`config.mk`:
```
export PLATFORM = asap7
export DESIGN_NAME = fifo_stream_reader
export DESIGN_NICKNAME = d
export VERILOG_FILES = /design/src/rtl/fifo_pkg.sv /design/src/rtl/skid_buffer_2.sv /design/src/rtl/fifo_stream_reader.sv
export SDC_FILE = /design/constraint.sdc
export NUM_CORES = 1
export LEC_CHECK = 0
export BUFFER_PORTS_ARGS = -buffer_cell BUFx2_ASAP7_75t_R
export CAP_MARGIN = 20
export CORE_MARGIN = 1.5
export CORE_UTILIZATION = 50
export CORNER = TC
export DETAILED_ROUTE_END_ITERATION = 8
export PLACE_DENSITY = 0.75
export SLEW_MARGIN = 40
export SYNTH_ARGS = -nofsm -noshare
export SYNTH_HDL_FRONTEND = slang
export SYNTH_SLANG_ARGS = --single-unit
```
`constraint.sdc`:
```
# times in ps, capacitances in fF
create_clock -name clk -period 260 [get_ports clk]
set_input_delay 39 -clock clk [delete_from_list [all_inputs] [get_ports clk]]
set_output_delay 39 -clock clk [all_outputs]
set_load 5 [all_outputs]
```
`src/rtl/fifo_pkg.sv`:
```
// Shared definitions for the FIFO read-side stream controller.
package fifo_pkg;

    localparam int DATA_W          = 8;
    localparam int SKID_DEPTH      = 2;
    localparam int FIFO_RD_LATENCY = 1;

    typedef struct packed {
        logic              valid;
        logic [DATA_W-1:0] data;
    } stream_t;

endpackage

```
`src/rtl/skid_buffer_2.sv`:
```
// Two-slot skid buffer: slot0 is the head presented downstream, slot1 absorbs
// the byte that was already in flight when the consumer stalled.
module skid_buffer_2
    import fifo_pkg::*;
#(
    parameter int W = DATA_W
) (
    input  logic         clk,
    input  logic         rst_n,
    input  logic         flush,
    input  logic         push,
    input  logic [W-1:0] push_data,
    input  logic         pop,
    output logic [1:0]   occ,
    output logic         out_valid,
    output logic [W-1:0] out_data
);

    logic [1:0]   occ_q,   occ_d;
    logic [W-1:0] slot0_q, slot0_d;
    logic [W-1:0] slot1_q, slot1_d;
    logic         valid_q, valid_d;
    logic         do_pop;

    assign do_pop = pop && (occ_q != 2'd0);

    always_comb begin
        occ_d   = occ_q;
        slot0_d = slot0_q;
        slot1_d = slot1_q;
        if (flush) begin
            occ_d = 2'd0;
        end else begin
            unique case ({push, do_pop})
                2'b10: begin
                    if (occ_q == 2'd0) begin
                        slot0_d = push_data;
                        occ_d   = 2'd1;
                    end else if (occ_q == 2'd1) begin
                        slot1_d = push_data;
                        occ_d   = 2'd2;
                    end
                end
                2'b01: begin
                    slot0_d = slot1_q;
                    occ_d   = occ_q - 2'd1;
                end
                2'b11: begin
                    // Occupancy is unchanged; the pushed byte lands behind whatever remains.
                    if (occ_q == 2'd1) begin
                        slot0_d = push_data;
                    end else begin
                        slot0_d = slot1_q;
                        slot1_d = push_data;
                    end
                end
                default: ;
            endcase
        end
        valid_d = (occ_d != 2'd0);
    end

    always_ff @(posedge clk or negedge rst_n) begin
        if (!rst_n) begin
            occ_q   <= 2'd0;
            slot0_q <= '0;
            slot1_q <= '0;
            valid_q <= 1'b0;
        end else begin
            occ_q   <= occ_d;
            slot0_q <= slot0_d;
            slot1_q <= slot1_d;
            valid_q <= valid_d;
        end
    end

    assign occ       = occ_q;
    assign out_valid = valid_q;
    assign out_data  = slot0_q;

endmodule

```
`src/rtl/fifo_stream_reader.sv`:
```
// Drains a registered-read FIFO into a valid/ready byte stream at one byte per
// cycle, tracking the single outstanding read so the skid buffer never overflows.
module fifo_stream_reader
    import fifo_pkg::*;
#(
    parameter int DATA_W = fifo_pkg::DATA_W,
    parameter int CNT_W  = 16
) (
    input  logic              clk,
    input  logic              rst_n,
    input  logic              enable,
    input  logic              flush,
    input  logic              fifo_empty,
    input  logic [DATA_W-1:0] fifo_rdata,
    output logic              fifo_rd_en,
    output logic              m_valid,
    output logic [DATA_W-1:0] m_data,
    input  logic              m_ready,
    output logic [CNT_W-1:0]  xfer_cnt,
    output logic              busy
);

    logic             inflight_q, inflight_d;
    logic [CNT_W-1:0] xfer_cnt_q, xfer_cnt_d;
    logic [1:0]       occ;
    logic             pop;
    logic [2:0]       level;
    logic [2:0]       limit;

    assign pop   = m_valid && m_ready;
    assign level = {1'b0, occ} + {2'b00, inflight_q};
    assign limit = 3'(SKID_DEPTH) + {2'b00, pop};

    // Issue only if the returning byte is guaranteed a slot; held low while in reset.
    always_comb begin
        fifo_rd_en = rst_n && enable && !fifo_empty && !flush && (level < limit);
        inflight_d = fifo_rd_en;
        xfer_cnt_d = xfer_cnt_q;
        if (pop && !flush) begin
            xfer_cnt_d = xfer_cnt_q + CNT_W'(1);
        end
    end

    always_ff @(posedge clk or negedge rst_n) begin
        if (!rst_n) begin
            inflight_q <= 1'b0;
            xfer_cnt_q <= '0;
        end else begin
            inflight_q <= inflight_d;
            xfer_cnt_q <= xfer_cnt_d;
        end
    end

    skid_buffer_2 #(
        .W (DATA_W)
    ) u_skid (
        .clk       (clk),
        .rst_n     (rst_n),
        .flush     (flush),
        .push      (inflight_q),
        .push_data (fifo_rdata),
        .pop       (pop),
        .occ       (occ),
        .out_valid (m_valid),
        .out_data  (m_data)
    );

    assign xfer_cnt = xfer_cnt_q;
    assign busy     = (occ != 2'd0) || inflight_q;

endmodule

```
==> impl_metrics.toml, run 1 <==
[run_status]
status = "finished with violations"
violations = "setup timing"

[timing]
finalMaxSlewViolations = 0
worst_slack_ps = -27.6
slew_headroom_pct = 65.9
clock_skew_ps = 4.45
tns_ps = -27.6
hold_viol = 0
worstMarginPinSlew_ps = 109
rsz0062_at_grt = "yes"
setup_viol = 1
finalCritPeriodShare_pct = 111
fin_crit_ps = 288
max_freq_ghz = 3.48

[global_route]
grt_use_total_pct = 6.12
grt_pass1_wl_mm = 1.03
grt_pass1_vias = 2260
grt_max_degree = 37
grt_overflow = 0

[critical_path]
crit_top_cell = "BUFx6f"
crit_fanout = 3
path_cells = "BUFx3 -> BUFx6f -> AO21x1 -> AND5x2 -> BUFx6f"
cp_top_family = "flip-flops"
r2r_cells = 5
cp.required_ps = 221
slowest_stage = "DFFASRHQNx1"
slowest_delay_ps = 68
cp.arrival_ps = 249
regToRegSetupSlack_ps = 0.09
critical_path_buf_inv_count = 3
critPathKind = "register to output pin"
end_kind = "output pin"
rr_endpoint = "xfer_cnt[15]$_DFFE_PN0P_"
r2r_start = "u_skid.out_valid$_DFF_PN0_"
start_kind = "register"

[clock_tree]
cts_tree = "built"
root_buffer = "BUFx2"
htreeDepth = 2
path_clk_slew_ps = 31
numCtsBuffers = 5
cts_hold_buf = 0
clk-insertion-delay-late_ps = 53
clock_sinks = 36
cts_max_path_buffers = 2

[detailed_routing]
ant_nets = 0
route.detailed.drc = 0
wl_m4_um = 53
first_pass_iters = 3
vias = 2380
viasPerCell = 6.21
m3_length_um = 284
drt_iter0_drc = 90
totalWireLength_um = 600
wl_per_cell_um = 1.57
highest_layer = "M5"
wl_m2_um = 245

[synth]
yosysWarnings = 1
syn_inst = 229
async_reset_ff_share_pct = 100
synth.distinct_cells = 32
synth-seq-area-share_pct = 38.8
synth_area_um2 = 35.2
dominantRegCellSynth = "DFFASRHQNx1"
synth.avg_cell_area_um2 = 0.154
synth-seq-cells = 36

[floorplan]
dieArea_um2 = 130
start_util_pct = 51.9
rows = 30
die_h_um = 11.4
coreArea_um2 = 67.8
pin_count = 41
die_w_um = 11.4

[placement]
place_congestion = 0.525
dpl_cell_area_um2 = 42.2
io_buffers = 40
place_inst = 372
hpwl_um = 502

[power]
finalPower_uw = 476
power_density_nw_per_um2 = 10900
p_leak_uw = 0.0318
ir_worst_vdd_uv = 2480

[worst_hold_path]
holdPathStages = 2
worstHoldStart = "enable"
worstHoldPathType = "input port to register"
hold_end = "inflight_q$_DFF_PN0_"

[finish]
drive_gt1_share_pct = 43.3
design_area_um2 = 43.8
antennaDiodeCount = 0
final_cell_mix = "43 x BUFx2, 39 x INVx1, 36 x DFFASRHQNx1, 36 x TIEHIx1, 26 x BUFx3"
post-route-util_pct = 64.6
layout.nets = 336
final_cells = 383
seq_area_um2 = 13.6
multiInputGateArea_um2 = 18.6
final_common_cell = "BUFx2"
syn2layout_area_growth_pct = 24.4
fillers = 319

[flow_run]
cap_viol_max_count = 0
-- how the worst max path moves through the flow --
| stage | to | depth (start not counted) | start | slack, ps |
|---|---|---|---|---|
| floorplan | u_skid.out_data[1]$_DFFE_PN0P_ | 5 | u_skid.occ[1]$_DFF_PN0_ | -2 |
| global placement | xfer_cnt[11]$_DFFE_PN0P_ | 4 | xfer_cnt[2]$_DFFE_PN0P_ | 8 |
| detailed placement | xfer_cnt[11]$_DFFE_PN0P_ | 4 | u_skid.out_valid$_DFF_PN0_ | 3 |
| CTS | fifo_rd_en | 5 | u_skid.occ[0]$_DFF_PN0_ | -32 |
| global route | fifo_rd_en | 5 | u_skid.occ[0]$_DFF_PN0_ | -38 |
| finish | fifo_rd_en | 5 | u_skid.occ[0]$_DFF_PN0_ | -28 |
-- registers in the layout, indices dropped and copies added (netlist names) --
| name | cells |
|---|---|
| u_skid.occ | 2 |
| u_skid.slot1_q | 8 |
| u_skid.out_valid | 1 |
| inflight_q | 1 |
| u_skid.out_data | 8 |
| xfer_cnt | 16 |
-- cell usage after synthesis, types with 9 or more instances --
cell | number | share of area (%)
INVx1 | 40 | 5.0
DFFASRHQNx1 | 36 | 39
BUFx2 | 13 | 2.7
AND3x1 | 10 | 2.5
OA21x2 | 10 | 2.9
OAI21x1 | 10 | 3.3
AO211x2 | 9 | 6.0
OA211x2 | 9 | 3.0
OR3x1 | 9 | 2.2
OR4x1 | 9 | 2.6
OR5x1 | 9 | 3.0
-- cell families after synthesis --
kind of cell,after synthesis,share of synthesized area (%)
xor gates and xnor gates,15,7.12
DFF,36,38.8
AOI/OAI and AO/OA,67,30.4
buffers and inverters,57,8.90
other,1,0.124
and+or+nand+nor,53,14.7
-- cell type report --
type | instances | area share, %
clock buffer | 8 | 2.16
tie | 36 | 3.59
timing repair buffer | 67 | 12.5
inverter | 41 | 4.16
sequential | 36 | 31.1
tap | 60 | 3.99
multi-input combinational | 135 | 42.4
-- per-layer routing --
layer  vias up  GRT usage (%)
M1         950              -
M2        1287           14.0
M3         121           11.7
M4          22           2.19
M5           0           2.03
M6           0              0
M7           -              0
-- metrics by stage --
step           hold WS [ps]  worst slack, ps
6_report               9.39            -27.6
5_1_grt                5.98            -37.8
4_1_cts                7.22            -32.1
3_5_place_dp           57.3             3.00
3_3_place_gp           57.1             7.60
2_1_floorplan          17.8            -1.69
-- power by group --
group	internal, uW	leakage (uW)	switching [uW]	total (uW)
Clock	64.4	0.00119	52.4	117
Combinational	74.7	0.0243	97.2	172
Sequential	169	0.00634	19.3	188
-- timing repair --
item | CTS | global route
resized for setup | 7 | 2
endpoints found under the setup margin | 2 | 4
pin swaps | 2 | 5
setup buffers | 1 | 2
Note: power is estimated with default switching activity, not from simulation.
==> run 2: changes to the inputs <==
- CELL_PAD_IN_SITES_DETAIL_PLACEMENT: unset -> 1
- CELL_PAD_IN_SITES_GLOBAL_PLACEMENT: unset -> 1
- CORE_UTILIZATION: 50 -> 42
- PLACE_DENSITY: 0.75 -> 0.77
==> impl_metrics.toml, run 2 (synthesized netlist as in run 1, its figures left out) <==
[placement]
place_inst = 377
hpwl_um = 556
place_congestion = 0.507
io_buffers = 40

[clock_tree]
root_buffer = "BUFx2"
cts_max_path_buffers = 2
clock_sinks = 36
path_clk_slew_ps = 33
numCtsBuffers = 5
clk-insertion-delay-late_ps = 54
cts_tree = "built"
htreeDepth = 2

[floorplan]
rows = 33
dieArea_um2 = 148
coreArea_um2 = 81.3
die_h_um = 12.2
pin_count = 41
die_w_um = 12.2
start_util_pct = 43.3

[timing]
finalMaxSlewViolations = 0
worstMarginPinSlew_ps = 109
setup_viol = 4
rsz0062_at_grt = "yes"
max_freq_ghz = 3.63
hold_slack_ps = 11.0
hold_viol = 0
clock_skew_ps = 5.07
slew_headroom_pct = 66.0
fin_crit_ps = 276
finalCritPeriodShare_pct = 106
worst_slack_ps = -15.6
tns_ps = -29.0

[global_route]
grt_use_total_pct = 6.01
grt_pass1_vias = 2454
grt_overflow = 0
grt_pass1_wl_mm = 1.19
grt_max_degree = 37

[critical_path]
cp.arrival_ps = 237
critPathKind = "register to output pin"
crit_fanout = 3
end_kind = "output pin"
r2r_cells = 5
r2r_start = "u_skid.out_valid$_DFF_PN0_"
rr_endpoint = "xfer_cnt[11]$_DFFE_PN0P_"
cp.required_ps = 221
regToRegSetupSlack_ps = -4
start_kind = "register"

[detailed_routing]
wl_m2_um = 286
wl_per_cell_um = 1.80
ant_nets = 0
vias = 2480
m3_length_um = 351
route.detailed.drc = 0
wl_m4_um = 56
drt_iter0_drc = 42
totalWireLength_um = 714
first_pass_iters = 3
viasPerCell = 6.26

[finish]
final_cells = 396
largest_reg_flops = 16
multiInputGateArea_um2 = 18.7
antennaDiodeCount = 0
final_common_cell = "BUFx2"
syn2layout_area_growth_pct = 28.1
seq_area_um2 = 13.6
fillers = 580
layout.nets = 343
final_cell_mix = "42 x BUFx2, 39 x INVx1, 36 x DFFASRHQNx1, 36 x TIEHIx1, 27 x BUFx3"
drive_gt1_share_pct = 44.5

[power]
power_density_nw_per_um2 = 10600
ir_worst_vdd_uv = 3220
p_leak_uw = 0.0348

[flow_run]
cap_viol_max_count = 0

[worst_hold_path]
worstHoldPathType = "input port to asynchronous set/reset pin"

[run_status]
violations = "setup timing"
status = "finished with violations"
## run 2: cell types whose count changed in the layout (fill, tap and decap cells not counted), sizes merged
| cell | change |
|---|---|
| BUF | +6 |
| OR4 | +1 |
## run 2: per-stage QoR
stage / total power [uW] / cell area (um2) / utilization (%) / setup slack [ps]
finish: 479 / 45.1 / 55.5 / -15.6
floorplan: 307 / 36.8 / - / -1.69
detailed placement: 363 / 42.3 / 52.0 / 3.42
global placement: 360 / 42.3 / 52.0 / 7.13
CTS: 481 / 44.3 / 54.5 / -17.4
global route: 495 / 45.1 / 55.5 / -25.2
## run 2: worst max path at each step
stage / slack (ps) / from / to / depth (start not counted)
after CTS: -17 / u_skid.occ[0]$_DFF_PN0_ / fifo_rd_en / 4
after detailed placement: 3 / u_skid.out_valid$_DFF_PN0_ / xfer_cnt[11]$_DFFE_PN0P_ / 4
after global placement: 7 / xfer_cnt[2]$_DFFE_PN0P_ / xfer_cnt[11]$_DFFE_PN0P_ / 4
after global routing: -25 / u_skid.occ[0]$_DFF_PN0_ / fifo_rd_en / 4
final: -16 / u_skid.occ[0]$_DFF_PN0_ / fifo_rd_en / 4
after floorplan: -2 / u_skid.occ[1]$_DFF_PN0_ / u_skid.out_data[1]$_DFFE_PN0P_ / 5
## run 2: what timing repair did
item	4_1_cts	5_1_grt
setup endpoints to repair	4	18
hold buffers	0	0
pin swaps	7	6
setup buffers	6	4
gates resized for setup	14	9
cloned	1	0
## run 2: per-layer routing
layer  part of all wire (%)  track usage (%)  vias to the layer above
M1                        -                -                      966
M2                       40             13.6                     1373
M3                       49             12.0                      122
M4                      7.8             2.03                       19
M5                      2.5             1.68                        0
M6                        0                0                        0
M7                        0                0                        -
## run 2: layout make-up
| cell class | instances | share of cell area [%] |
|---|---|---|
| timing repair buffer | 73 | 14.4 |
| tap | 66 | 4.27 |
| tie | 36 | 3.49 |
| clock buffer | 8 | 2.10 |
| multi-input combinational | 136 | 41.5 |
| sequential | 36 | 30.3 |
| inverter | 41 | 4.04 |
## run 2: power breakdown
part	total (uW)	switching (uW)	leakage, uW	internal, uW
clock	118	53.5	0.00119	64.4
combinational	173	98.6	0.0272	73.9
sequential	189	20.1	0.00634	169
## run 2: critical path, cell delays in order, from the launching register on
cell and delay (ps):
DFFASRHQNx1 71, BUFx6f 23, AO21x1 22, AND5x2 44, BUFx6f 21
